### src/rtl/fifo_pkg.sv
`default_nettype none
// ============================================================================
//  Module      : fifo_pkg
//  Description : Shared defaults and the pointer type for the synchronous FIFO.
//  Revision    : 1.0 - initial release
// ============================================================================
package fifo_pkg;

    // Default data width and address width (depth = 2**ABITS_DEF)
    localparam int DBITS_DEF = 8;
    localparam int ABITS_DEF = 4;

    // Pointer at the default depth: address bits plus one wrap bit
    typedef logic [ABITS_DEF:0] ptr_t;

endpackage : fifo_pkg
`default_nettype wire

### src/rtl/fifo_ptr_ctrl.sv
`default_nettype none
// ============================================================================
//  Module      : fifo_ptr_ctrl
//  Description : Read/write pointer registers, accept decisions and the
//                Empty/Full flag decode for the synchronous FIFO.
//  Revision    : 1.0 - initial release
// ============================================================================
module fifo_ptr_ctrl
    import fifo_pkg::*;
#(
    parameter int ABits = ABITS_DEF
) (
    input  logic             clk,
    input  logic             areset,
    input  logic             i_wr_en,
    input  logic             i_rd_en,
    output logic             o_wr_accept,
    output logic             o_rd_accept,
    output logic [ABits-1:0] o_wr_addr,
    output logic [ABits-1:0] o_rd_addr,
    output logic             o_empty,
    output logic             o_full
);

    localparam logic [ABits:0] c_ptr_one = {{ABits{1'b0}}, 1'b1};

    logic [ABits:0] r_wr_ptr;
    logic [ABits:0] r_rd_ptr;
    logic           w_empty;
    logic           w_full;
    logic           w_rd_accept;
    logic           w_wr_accept;

    // Flags come straight from the registered pointers; the MSB is the wrap bit
    always_comb begin
        w_empty     = (r_wr_ptr == r_rd_ptr);
        w_full      = (r_wr_ptr[ABits-1:0] == r_rd_ptr[ABits-1:0]) &&
                      (r_wr_ptr[ABits] != r_rd_ptr[ABits]);
        // A read frees a slot this cycle, so a write into a full FIFO is still
        // accepted alongside it; reads never bypass an empty FIFO.
        w_rd_accept = i_rd_en && !w_empty;
        w_wr_accept = i_wr_en && (!w_full || w_rd_accept);
    end

    // Pointer registers advance on each accepted access, cleared asynchronously
    always_ff @(posedge clk or negedge areset) begin
        if (!areset) begin
            r_wr_ptr <= '0;
            r_rd_ptr <= '0;
        end else begin
            if (w_wr_accept) r_wr_ptr <= r_wr_ptr + c_ptr_one;
            if (w_rd_accept) r_rd_ptr <= r_rd_ptr + c_ptr_one;
        end
    end

    assign o_wr_accept = w_wr_accept;
    assign o_rd_accept = w_rd_accept;
    assign o_wr_addr   = r_wr_ptr[ABits-1:0];
    assign o_rd_addr   = r_rd_ptr[ABits-1:0];
    assign o_empty     = w_empty;
    assign o_full      = w_full;

endmodule : fifo_ptr_ctrl
`default_nettype wire

### src/rtl/sync_fifo.sv
`default_nettype none
// ============================================================================
//  Module      : sync_fifo
//  Description : Single-clock FIFO with registered read data and combinational
//                Empty/Full flags. Storage array and output register live here;
//                pointer bookkeeping lives in fifo_ptr_ctrl.
//  Revision    : 1.0 - initial release
// ============================================================================
module sync_fifo
    import fifo_pkg::*;
#(
    parameter int DBits = DBITS_DEF,
    parameter int ABits = ABITS_DEF
) (
    input  logic             clk,
    input  logic             areset,
    input  logic [DBits-1:0] Input_Data_bits,
    input  logic             Write_Enable,
    input  logic             Read_Enable,
    output logic [DBits-1:0] Output_Data_bits,
    output logic             Empty,
    output logic             Full
);

    localparam int c_depth = 2 ** ABits;

    logic [DBits-1:0] r_mem [c_depth];
    logic [DBits-1:0] r_rd_data;
    logic             w_wr_accept;
    logic             w_rd_accept;
    logic [ABits-1:0] w_wr_addr;
    logic [ABits-1:0] w_rd_addr;
    logic             w_empty;
    logic             w_full;

    fifo_ptr_ctrl #(
        .ABits (ABits)
    ) u_ptr_ctrl (
        .clk         (clk),
        .areset      (areset),
        .i_wr_en     (Write_Enable),
        .i_rd_en     (Read_Enable),
        .o_wr_accept (w_wr_accept),
        .o_rd_accept (w_rd_accept),
        .o_wr_addr   (w_wr_addr),
        .o_rd_addr   (w_rd_addr),
        .o_empty     (w_empty),
        .o_full      (w_full)
    );

    // Storage array: written on accepted pushes only, never reset
    always_ff @(posedge clk) begin
        if (w_wr_accept) r_mem[w_wr_addr] <= Input_Data_bits;
    end

    // Read data register: loads on accepted pops, otherwise holds its value
    always_ff @(posedge clk or negedge areset) begin
        if (!areset)          r_rd_data <= '0;
        else if (w_rd_accept) r_rd_data <= r_mem[w_rd_addr];
    end

    assign Output_Data_bits = r_rd_data;
    assign Empty            = w_empty;
    assign Full             = w_full;

endmodule : sync_fifo
`default_nettype wire

### config.mk
export PLATFORM = ihp-sg13g2
export DESIGN_NAME = sync_fifo
export DESIGN_NICKNAME = d
export VERILOG_FILES = /design/src/rtl/fifo_pkg.sv /design/src/rtl/fifo_ptr_ctrl.sv /design/src/rtl/sync_fifo.sv
export SDC_FILE = /design/constraint.sdc
export NUM_CORES = 1
export LEC_CHECK = 0
export BUFFER_PORTS_ARGS = -buffer_cell sg13g2_buf_4
export CORE_MARGIN = 20
export CORE_UTILIZATION = 50
export CTS_BUF_LIST = sg13g2_buf_8 sg13g2_buf_16
export CTS_CLUSTER_SIZE = 7
export DETAILED_ROUTE_END_ITERATION = 6
export GPL_ROUTABILITY_DRIVEN = 0
export GPL_TIMING_DRIVEN = 1
export PLACE_DENSITY = 0.72
export SYNTH_ARGS = -nofsm -noshare
export SYNTH_HDL_FRONTEND = slang
export SYNTH_SLANG_ARGS = --single-unit
export TNS_END_PERCENT = 100
### constraint.sdc
create_clock -name clk -period 2.02 [get_ports clk]
set_input_delay 0.101 -clock clk [delete_from_list [all_inputs] [get_ports clk]]
set_output_delay 0.101 -clock clk [all_outputs]
set_load 0.05 [all_outputs]
==> insert_results.sql, run 1 <==
INSERT INTO impl_metrics (metric_group, metric, value, unit) VALUES
('layout', 'finalNetCount', '717', ''),
('timing', 'final.setup.tns', '0', 'ns'),
('clock_network', 'clockBufferDepth', '3', ''),
('grt', 'gr-total-overflow', '0', ''),
('clock_network', 'clk_latency_worst_skew_pair', '0.37', 'ns'),
('timing', 'finalHoldViolCount', '0', ''),
('yosys', 'synthMuxAreaShare', '28.3', '%'),
('outcome', 'violations', 'fanout limit', ''),
('yosys', 'most_common_flop_cell_mapped_by_yosys', 'sg13g2_dfrbpq_1', ''),
('timing', 'grt_setup_unrepaired', 'no', ''),
('worst_setup_path', 'worst_path_most_repeated_cell', 'sg13g2_nor3_2', ''),
('worst_setup_path', 'critical_path.startpoint_type', 'flip-flop', ''),
('layout', 'drive_above_1_share', '12.3', '%'),
('drt', 'wl_per_cell', '29.3', 'µm'),
('worst_setup_path', 'worst_setup_path_endpoint', 'r_mem[7][5]', ''),
('worst_setup_path', 'worst_setup_end_kind', 'flip-flop', ''),
('layout', 'final_cell_area', '15400', 'µm²'),
('yosys', 'leading_post_synthesis_cells_by_cell_area', 'sg13g2_dfrbpq_1, sg13g2_mux2_1, sg13g2_mux4_1', ''),
('yosys', 'synth_top_cell_by_area', 'sg13g2_dfrbpq_1', ''),
('drt', 'detail_route.iter0.violations', '161', ''),
('yosys', 'synth_comb_area_leader', 'multiplexers', ''),
('timing', 'timing_worst_slew_pin_value', '0.427', 'ns'),
('grt', 'grt.total_usage', '7.31', '%'),
('layout', 'fillerInstances', '1182', ''),
('yosys', 'yosys_register_bits', '146', ''),
('yosys', 'synth_warnings', '1', ''),
('worst_setup_path', 'worst-path-buf-inv', '1', ''),
('worst_setup_path', 'cpLargestDelayFamily', 'simple AND/OR/NAND/NOR gates', ''),
('timing', 'worst_slew_margin_rel', '83.0', '%'),
('yosys', 'yosys.area.top_type_share', '55.1', '%'),
('yosys', 'seq_area_frac_synth', '55.1', '%'),
('grt', 'grt_start_max_net_pins', '17', ''),
('worst_setup_path', 'worstSetupStartpoint', 'u_ptr_ctrl.r_rd_ptr[1]', ''),
('clock_network', 'cts_tree', 'built', ''),
('clock_network', 'tritoncts.num_buffers', '49', ''),
('worst_setup_path', 'r2r-start', 'u_ptr_ctrl.r_rd_ptr[1]', ''),
('hold_path', 'timing.hold.worst_path_depth', '4', ''),
('floorplan', 'core_area', '24900', 'µm²'),
('grt', 'grt_first_pass_wirelength', '32.7', 'mm'),
('clock_network', 'cts_resized', '0', ''),
('worst_setup_path', 'worst_path_arrival_time', '1.91', 'ns'),
('worst_setup_path', 'rr_worst_depth', '6', ''),
('timing', 'drv_fanout', '1', ''),
('clock_network', 'cts.clk_slew.worst_paths', '0.03', 'ns'),
('placed_design', 'placed_area', '13700', 'µm²'),
('grt', 'initial_antenna_violation_count', '0', ''),
('flow_run', 'max_cap_violations', '0', ''),
('drt', 'drtAntennaViolNets', '0', ''),
('timing', 'timing.final.setup_violations', '0', ''),
('outcome', 'outcome', 'complete, but fails checks', ''),
('placed_design', 'number_of_buffer_cells_added_on_primary_ports', '21', ''),
('worst_setup_path', 'rrSetupSlack', '0.36', 'ns'),
('worst_setup_path', 'maximum_single_stage_delay_on_the_critical_path', '0.31', 'ns'),
('worst_setup_path', 'worst_ep_required_time', '2.27', 'ns'),
('floorplan', 'floorplan.initialDensity', '52.1', '%'),
('yosys', 'post_synth_num_cell_types', '27', ''),
('floorplan', 'num_tap_cells', '0', ''),
('floorplan', 'fp-row-count', '41', ''),
('floorplan', 'dieWidth', '201', 'µm'),
('floorplan', 'die-height', '201', 'µm'),
('power_and_ir_drop', 'ir_drop', '0.0312', 'V'),
('hold_path', 'hold_class', 'input port to flip-flop', ''),
('yosys', 'synth_compound_area_share', '1.93', '%'),
('placed_design', 'placed_wire_length_estimate', '14.9', 'mm'),
('timing', 'timing_max_transition_violations_final', '0', ''),
('layout', 'synthToLayoutAreaGrowth', '18.5', '%'),
('yosys', 'yosysMostFrequentCell', 'sg13g2_mux2_1', ''),
('worst_setup_path', 'cp.depth', '6', ''),
('timing', 'timing.final.crit_period', '1.66', 'ns'),
('worst_setup_path', 'cp_cell_instances', 'xnor2_1 > nand4_1 > nor3_2 > nor3_2 > buf_1 > mux2_1', ''),
('power_and_ir_drop', 'leakagePower', '0.715', 'µW');
## kinds of logic (layout without fill, tap and decap cells)
logic type             Yosys count  count (layout)
other                            1             128
XOR/XNOR                        14              14
buffers and inverters           60             140
multiplexers                   176             176
flip-flops                     146             146
AND/OR/NAND/NOR                 87              87
AO/OA/AOI/OAI                   26              26
## worst reg2reg max path: stages (launching register included)
cell and delay, ns:
sg13g2_dfrbpq_1 0.31, sg13g2_xnor2_1 0.16, sg13g2_nand4_1 0.18, sg13g2_nor3_2 0.30, sg13g2_nor3_2 0.11, sg13g2_buf_1 0.28, sg13g2_mux2_1 0.21
## cells in the final DEF, fill, tap and decap left out, drive strengths merged
master	n
nor2b	4
a22oi	8
nor3	2
or2	1
xor2	2
nand2	2
mux4	24
nand2b	11
and4	1
nand3	13
tiehi	128
nand4	6
a21oi	9
dfrbpq	146
nand3b	2
mux2	152
and2	3
buf	114
inv	17
dlygate4sd3	9
nor2	42
o21ai	9
xnor2	12
## stage by stage
stage / hold slack, ns / instances / setup slack, ns / power (µW) / utilization, %
floorplan: 0.198 / 637 / 0.822 / 9030 / -
global route: 0.0649 / 717 / 0.246 / 13500 / 61.7
detailed placement: 0.277 / 645 / 0.386 / 9620 / 54.8
finish: 0.0685 / 717 / 0.357 / 13000 / 61.7
global placement: 0.275 / 645 / 0.428 / 9530 / 54.8
CTS: 0.0489 / 717 / 0.370 / 13100 / 61.7
## power breakdown
group / total [µW] / switching (µW) / internal (µW)
sequential: 6310 / 529 / 5780
combinational: 3270 / 1360 / 1910
clock: 3400 / 1040 / 2370
## metal layers
layer / track usage [%] / wire length, µm / vias up
Metal5: 0 / 0 / -
Metal3: 12.5 / 9870 / 42
Metal1: - / - / 2219
Metal2: 17.2 / 11100 / 1891
Metal4: 0 / 115 / 0
## final cells by class
type,instances,area (µm²),area share [%]
timing repair buffer,74,773,5.03
clock inverter,14,76.2,0.496
inverter,3,16.3,0.106
multi-input combinational,303,4930,32.0
tie,128,929,6.04
clock buffer,49,1500,9.78
sequential,146,7150,46.5
## what timing repair did
| action | 4_1_cts | 5_1_grt |
|---|---|---|
| hold buffers | 9 | 0 |
| setup endpoints to repair | 0 | 0 |
| hold endpoints to repair | 22 | 0 |
## worst min path at each step
stage	from	end	slack, ns
after floorplan	areset	Output_Data_bits[0]	0.20
after global placement	areset	u_ptr_ctrl.r_wr_ptr[3]	0.28
after detailed placement	u_ptr_ctrl.r_wr_ptr[4]	u_ptr_ctrl.r_wr_ptr[4]	0.28
after CTS	Read_Enable	u_ptr_ctrl.r_rd_ptr[0]	0.05
after global routing	Read_Enable	u_ptr_ctrl.r_rd_ptr[0]	0.06
final	Read_Enable	u_ptr_ctrl.r_rd_ptr[0]	0.07
## state kept, by name, indices dropped and copies added (netlist names)
| register | cells |
|---|---|
| Output_Data_bits | 8 |
| r_mem | 128 |
| u_ptr_ctrl.r_wr_ptr | 5 |
| u_ptr_ctrl.r_rd_ptr | 5 |
(Power assumes the default switching activity.)
==> inputs of run 2 (changes only) <==
- PLACE_DENSITY: 0.72 -> 0.75
- clock period: 2.02 -> 1.5 ns (I/O delays scaled with it)
==> insert_results.sql, run 2 (synthesized netlist as in run 1, its figures left out) <==
INSERT INTO impl_metrics (metric_group, metric, value, unit) VALUES
('outcome', 'outcome', 'complete, but fails checks', ''),
('outcome', 'violations', 'fanout limit', ''),
('drt', 'avgViaCountPerCell', '5.89', ''),
('timing', 'timing.clock.skew', '0.00884', 'ns'),
('clock_network', 'tritoncts.num_buffers', '49', ''),
('grt', 'grt.total_usage', '7.36', '%'),
('timing', 'finalHoldViolCount', '0', ''),
('clock_network', 'cts.clk_slew.worst_paths', '0.03', 'ns'),
('worst_setup_path', 'critical_path.startpoint_type', 'flip-flop', ''),
('worst_setup_path', 'worst_setup_end_kind', 'flip-flop', ''),
('layout', 'drive_above_1_share', '14.6', '%'),
('worst_setup_path', 'worst-path-buf-inv', '2', ''),
('drt', 'dr_total_vias', '4330', ''),
('worst_setup_path', 'worst_path_arrival_time', '1.68', 'ns'),
('placed_design', 'placed_wire_length_estimate', '15.4', 'mm'),
('worst_setup_path', 'worst_ep_required_time', '1.75', 'ns'),
('clock_network', 'cts.sinks', '146', ''),
('floorplan', 'total_die_area', '40400', 'µm²'),
('power_and_ir_drop', 'ir_drop', '0.00905', 'V'),
('clock_network', 'clk_latency_worst_skew_pair', '0.37', 'ns'),
('timing', 'timing.final.crit_period', '1.43', 'ns'),
('worst_setup_path', 'cpLargestDelayFamily', 'multiplexers', ''),
('layout', 'finalNetCount', '735', ''),
('drt', 'wl_per_cell', '29.3', 'µm'),
('floorplan', 'core_area', '24900', 'µm²'),
('floorplan', 'die-height', '201', 'µm'),
('worst_setup_path', 'timing.setup.critical_path_class', 'flip-flop to flip-flop', ''),
('power_and_ir_drop', 'power_density', '1130', 'nW/µm²'),
('drt', 'wl', '21.5', 'mm'),
('floorplan', 'num_tap_cells', '0', ''),
('floorplan', 'floorplan.initialDensity', '52.1', '%'),
('timing', 'worst_slew_margin_rel', '85.4', '%'),
('worst_setup_path', 'maximum_single_stage_delay_on_the_critical_path', '0.32', 'ns'),
('timing', 'timing.hold.ws', '0.0690', 'ns'),
('clock_network', 'cts-htree-levels', '5', ''),
('drt', 'number_of_remaining_drc_errors', '0', ''),
('grt', 'gr-total-overflow', '0', ''),
('grt', 'grt_pass1_vias', '4645', ''),
('floorplan', 'io-pin-count', '22', ''),
('clock_network', 'cts_root_buffer', 'sg13g2_buf_8', ''),
('clock_network', 'cts_tree', 'built', ''),
('drt', 'drt_pre_antenna_iters', '4', ''),
('grt', 'grt_first_pass_wirelength', '33.1', 'mm'),
('worst_setup_path', 'cp_cell_instances', 'buf_1 > buf_1 > mux4_1 > mux2_1 > a22oi_1 > a21oi_1', ''),
('flow_run', 'max_cap_violations', '0', ''),
('clock_network', 'cts_setup_buffers', '0', ''),
('layout', 'most_frequent_standard_cell_in_the_layout_excluding_fill_and_tap_cells', 'sg13g2_mux2_1', ''),
('placed_design', 'number_of_buffer_cells_added_on_primary_ports', '21', ''),
('worst_setup_path', 'crit_slowest_cell', 'sg13g2_mux4_1', ''),
('layout', 'postLayoutCoreUtil', '62.5', '%'),
('worst_setup_path', 'timing.critical_path.fanout_max', '6', ''),
('floorplan', 'fp-row-count', '41', ''),
('clock_network', 'clockBufferDepth', '3', ''),
('grt', 'grt_start_max_net_pins', '17', ''),
('power_and_ir_drop', 'leakagePower', '0.707', 'µW'),
('drt', 'detail_route.iter0.violations', '203', ''),
('layout', 'layout_common_cells', 'sg13g2_mux2_1, sg13g2_dfrbpq_1, sg13g2_tiehi', ''),
('timing', 'achievable-frequency', '699', 'MHz'),
('grt', 'initial_antenna_violation_count', '0', ''),
('floorplan', 'dieWidth', '201', 'µm'),
('worst_setup_path', 'worst_path_most_repeated_cell', 'sg13g2_buf_1', ''),
('drt', 'drtAntennaViolNets', '0', ''),
('layout', 'largest_register_ffs', '128', ''),
('timing', 'drv_fanout', '1', ''),
('timing', 'finalCritPeriodShare', '95.3', '%'),
('layout', 'largest_register', 'r_mem', ''),
('timing', 'timing_worst_slew_pin_value', '0.366', 'ns'),
('timing', 'timing_max_transition_violations_final', '0', ''),
('layout', 'synthToLayoutAreaGrowth', '20.1', '%'),
('layout', 'antenna_cells', '0', ''),
('hold_path', 'hold_class', 'input port to flip-flop', ''),
('timing', 'timing.final.setup_violations', '0', '');
run 2: cell count changes in the layout (fill, tap and decap cells not counted), sizes merged:
cell / change
buf: +19
dlygate4sd3: -1
run 2: stage by stage:
stage | cells | worst slack (ns) | area [µm²] | setup TNS, ns | power, µW
after floorplan | 637 | 0.302 | 13900 | 0 | 12200
after global placement | 664 | 0.0923 | 13900 | 0 | 12900
after detailed placement | 664 | 0.0649 | 13900 | 0 | 13100
after CTS | 735 | 0.0619 | 15600 | 0 | 17700
after global routing | 735 | -0.00195 | 15600 | -0.00195 | 18300
final | 735 | 0.0700 | 15600 | 0 | 17600
run 2: final timing paths:
path                                        start                endpoint  slack (ns)  cells past startpoint
max in group asynchronous                  areset     Output_Data_bits[0]        0.92                      3
max reg2reg                u_ptr_ctrl.r_rd_ptr[1]     Output_Data_bits[4]        0.07                      6
min in group asynchronous                  areset  u_ptr_ctrl.r_wr_ptr[3]        0.31                      2
min reg2reg                u_ptr_ctrl.r_wr_ptr[4]  u_ptr_ctrl.r_wr_ptr[4]        0.28                      1
min                                   Read_Enable  u_ptr_ctrl.r_rd_ptr[2]        0.07                      5
max                        u_ptr_ctrl.r_rd_ptr[1]     Output_Data_bits[4]        0.07                      6
run 2: timing repair:
item | in CTS | in global routing
hold endpoints to repair | 25 | 0
gates resized for setup | 0 | 3
hold buffers | 8 | 0
endpoints found under the setup margin | 0 | 10
run 2: final cells by class:
cell class | instances | area [µm²]
inverters | 3 | 16.3
multi-input cells | 303 | 4930
repair buffers | 92 | 980
clock inverters | 14 | 76.2
tie cells | 128 | 929
clock buffers | 49 | 1500
flip-flops and latches | 146 | 7150
fillers | 1157 | 9330
run 2: where the power goes:
group | total (µW) | switching (µW) | internal (µW)
Clock | 4580 | 1390 | 3190
Combinational | 4560 | 1920 | 2640
Sequential | 8490 | 699 | 7790
Total | 17600 | 4010 | 13600
run 2: worst min-delay path: stages:
cell	delay [ns]
sg13g2_buf_4	0.06
sg13g2_inv_1	0.03
sg13g2_a21oi_1	0.12
sg13g2_nand2_1	0.07
sg13g2_xnor2_1	0.05
run 2: per-layer routing:
layer / vias up / wire length [µm] / global-route usage, %
Metal1: 2259 / - / -
Metal2: 2034 / 11700 / 18.3
Metal3: 37 / 9640 / 11.9
Metal4: 0 / 178 / 0
Metal5: - / 0 / 0
==> inputs of run 3 (changes only) <==
- SYNTH_HIERARCHICAL: not set -> 1
==> insert_results.sql, run 3 <==
INSERT INTO impl_metrics (metric_group, metric, value, unit) VALUES
('outcome', 'outcome', 'complete, but fails checks', ''),
('outcome', 'violations', 'fanout limit', ''),
('drt', 'avgViaCountPerCell', '5.95', ''),
('worst_setup_path', 'cpLargestDelayFamily', 'buffers and inverters', ''),
('timing', 'timing_worst_slew_pin_value', '0.435', 'ns'),
('grt', 'grt_start_max_net_pins', '17', ''),
('power_and_ir_drop', 'seq_power_share', '48.0', '%'),
('worst_setup_path', 'worst_path_arrival_time', '1.69', 'ns'),
('clock_network', 'cts-htree-levels', '5', ''),
('timing', 'timing.final.setup_violations', '0', ''),
('floorplan', 'floorplan.initialDensity', '51.7', '%'),
('layout', 'synthToLayoutAreaGrowth', '22.3', '%'),
('timing', 'drv_fanout', '1', ''),
('grt', 'initial_antenna_violation_count', '0', ''),
('yosys', 'mean_cell_area_of_the_mapped_netlist', '25.5', 'µm²'),
('worst_setup_path', 'critical_path.startpoint_type', 'flip-flop', ''),
('layout', 'antenna_cells', '0', ''),
('yosys', 'yosys.area.top_type_share', '55.8', '%'),
('power_and_ir_drop', 'total_switching_power', '4060', 'µW'),
('flow_run', 'max_cap_violations', '0', ''),
('layout', 'largest_register_ffs', '128', ''),
('worst_setup_path', 'worst-path-buf-inv', '4', ''),
('drt', 'wl_per_cell', '29.6', 'µm'),
('yosys', 'yosys-top-cells-count', 'sg13g2_dfrbpq_1, sg13g2_mux2_1, sg13g2_mux4_1', ''),
('worst_setup_path', 'cp_cell_instances', 'xor2_1 > nor4_2 > buf_2 > buf_1 > a21oi_1 > inv_1 > buf_1 > a22oi_1 > o21ai_1', ''),
('drt', 'number_of_remaining_drc_errors', '0', ''),
('worst_setup_path', 'timing.critical_path.fanout_max', '8', ''),
('yosys', 'most_common_flop_cell_mapped_by_yosys', 'sg13g2_dfrbpq_1', ''),
('floorplan', 'fp-row-count', '41', ''),
('clock_network', 'cts_tree', 'built', ''),
('layout', 'final_cells', '740', ''),
('placed_design', 'detailedPlace.worstSlack', '0.0376', 'ns'),
('timing', 'worst_slack', '0.0489', 'ns'),
('worst_setup_path', 'worst_path_most_repeated_cell', 'sg13g2_buf_1', ''),
('power_and_ir_drop', 'comb_power_share', '26.1', '%'),
('grt', 'gr-total-overflow', '0', ''),
('yosys', 'leading_post_synthesis_cells_by_cell_area', 'sg13g2_dfrbpq_1, sg13g2_mux2_1, sg13g2_mux4_1', ''),
('layout', 'most_frequent_standard_cell_in_the_layout_excluding_fill_and_tap_cells', 'sg13g2_dfrbpq_1', ''),
('yosys', 'post_synth_num_cell_types', '30', ''),
('yosys', 'synth_top_cell_by_area', 'sg13g2_dfrbpq_1', ''),
('timing', 'finalCritPeriodShare', '96.7', '%'),
('worst_setup_path', 'worst_setup_end_kind', 'flip-flop', ''),
('power_and_ir_drop', 'clockPowerShare', '25.8', '%'),
('drt', 'dr_total_vias', '4400', ''),
('layout', 'drive_above_1_share', '15.0', '%'),
('power_and_ir_drop', 'power.internal', '13700', 'µW'),
('power_and_ir_drop', 'design_power_total', '17800', 'µW'),
('placed_design', 'number_of_buffer_cells_added_on_primary_ports', '21', ''),
('clock_network', 'clk_latency_worst_skew_pair', '0.37', 'ns'),
('placed_design', 'placed_wire_length_estimate', '15.4', 'mm'),
('floorplan', 'num_tap_cells', '0', ''),
('timing', 'finalHoldViolCount', '0', ''),
('yosys', 'syn-instance-count', '503', ''),
('power_and_ir_drop', 'power_density', '1130', 'nW/µm²'),
('layout', 'layout_common_cells', 'sg13g2_dfrbpq_1, sg13g2_mux2_1, sg13g2_tiehi', ''),
('worst_setup_path', 'crit_slowest_cell', 'sg13g2_nor4_2', ''),
('timing', 'timing.clock.skew', '0.0100', 'ns'),
('clock_network', 'cts.clk_slew.worst_paths', '0.03', 'ns'),
('timing', 'worst_slew_margin_rel', '82.7', '%'),
('timing', 'timing_max_transition_violations_final', '0', ''),
('grt', 'grt_pass1_vias', '4749', ''),
('power_and_ir_drop', 'switching_share', '22.9', '%'),
('yosys', 'yosysMostFrequentCell', 'sg13g2_dfrbpq_1', ''),
('drt', 'drt_pre_antenna_iters', '4', ''),
('clock_network', 'tritoncts.num_buffers', '49', ''),
('drt', 'detail_route.iter0.violations', '166', ''),
('yosys', 'seq_area_frac_synth', '55.8', '%'),
('floorplan', 'die-height', '200', 'µm'),
('floorplan', 'total_die_area', '40000', 'µm²'),
('clock_network', 'cts.sinks', '146', ''),
('power_and_ir_drop', 'ir_drop', '0.0157', 'V'),
('floorplan', 'io-pin-count', '22', ''),
('clock_network', 'cts_root_buffer', 'sg13g2_buf_8', ''),
('floorplan', 'core_area', '24800', 'µm²'),
('clock_network', 'clockBufferDepth', '3', ''),
('yosys', 'yosys_register_bits', '146', ''),
('layout', 'largest_register', 'r_mem', ''),
('worst_setup_path', 'maximum_single_stage_delay_on_the_critical_path', '0.22', 'ns'),
('power_and_ir_drop', 'leakagePower', '0.702', 'µW'),
('drt', 'drtAntennaViolNets', '0', ''),
('placed_design', 'dp_cells', '664', ''),
('grt', 'grt_first_pass_wirelength', '33.8', 'mm'),
('floorplan', 'dieWidth', '200', 'µm'),
('grt', 'grt.total_usage', '7.53', '%'),
('timing', 'timing.final.crit_period', '1.45', 'ns'),
('timing', 'achievable-frequency', '689', 'MHz'),
('hold_path', 'hold_class', 'input port to async pin', ''),
('yosys', 'syn-cell-area', '12800', 'µm²'),
('yosys', 'synth_warnings', '4', ''),
('worst_setup_path', 'timing.setup.critical_path_class', 'flip-flop to flip-flop', ''),
('drt', 'wl', '21.9', 'mm'),
('layout', 'finalNetCount', '740', ''),
('worst_setup_path', 'worst_ep_required_time', '1.74', 'ns');
-- run 3: changes by cell type after synthesis, sizes merged, moves of 4 or more --
cell | before | now
xnor2 | 12 | 1
nor2b | 4 | 8
o21ai | 9 | 4
nand2b | 11 | 16
mux2 | 152 | 137
nor2 | 42 | 15
nand3 | 13 | 18
a22oi | 8 | 4
xor2 | 2 | 14
nand2 | 2 | 22
-- run 3: per-layer routing --
metal	global-route usage, %	wire, µm
Metal5	0	0
Metal4	0.190	486
Metal3	11.6	9250
Metal2	19.2	12100
-- run 3: worst paths after layout --
check / from / endpoint / slack (ns) / depth (start not counted)
worst min register to register: u_ptr_ctrl/r_rd_ptr[4] / u_ptr_ctrl/r_rd_ptr[4] / 0.30 / 1
worst max register to register: u_ptr_ctrl/r_rd_ptr[3] / Output_Data_bits[3] / 0.05 / 9
min in group clk: Input_Data_bits[3] / r_mem[7][3] / 0.29 / 3
max in group asynchronous: areset / Output_Data_bits[4] / 0.93 / 3
worst min-delay path: areset / u_ptr_ctrl/r_rd_ptr[2] / 0.27 / 2
worst max-delay path: u_ptr_ctrl/r_rd_ptr[3] / Output_Data_bits[3] / 0.05 / 9
-- run 3: metrics by stage --
stage	setup TNS [ns]	utilization (%)	hold WS, ns	instance area [µm²]
2_1_floorplan	0	-	0.172	13700
3_3_place_gp	0	56.0	0.270	13900
3_5_place_dp	0	56.0	0.270	13900
4_1_cts	0	63.1	0.251	15600
5_1_grt	-0.0137	63.3	0.248	15700
6_report	0	63.3	0.268	15700
-- run 3: layout make-up --
cell class	count	area [µm²]
Sequential cell	146	7150
Fill cell	1111	9090
Tie cell	128	929
Timing Repair Buffer	103	1150
Multi-Input combinational cell	297	4860
Clock inverter	14	76.2
Inverter	3	16.3
Clock buffer	49	1500
-- run 3: timing repair --
item / CTS / global route
setup buffers: 0 / 3
endpoints found under the setup margin: 1 / 103
pin swaps: 0 / 2
hold endpoints to repair: 31 / 0
gates resized for setup: 1 / 5
hold buffers: 11 / 0
-- run 3: logic make-up after synthesis --
| group | after synthesis | synth area share (%) |
|---|---|---|
| other cells | 1 | 0.0566 |
| flops | 146 | 55.8 |
| xor+xnor | 15 | 1.70 |
| buf+inv | 59 | 6.34 |
| mux | 164 | 27.4 |
| compound gates | 18 | 1.33 |
| simple gates | 100 | 7.36 |
-- run 3: power by group through the flow --
stage / registers [µW] / logic (µW) / clock network [µW]
after global routing: 8670 / 4980 / 4800
after global placement: 8520 / 4450 / 0
final: 8530 / 4640 / 4590
after CTS: 8540 / 4610 / 4620
after floorplan: 8490 / 3760 / 0
after detailed placement: 8570 / 4530 / 0
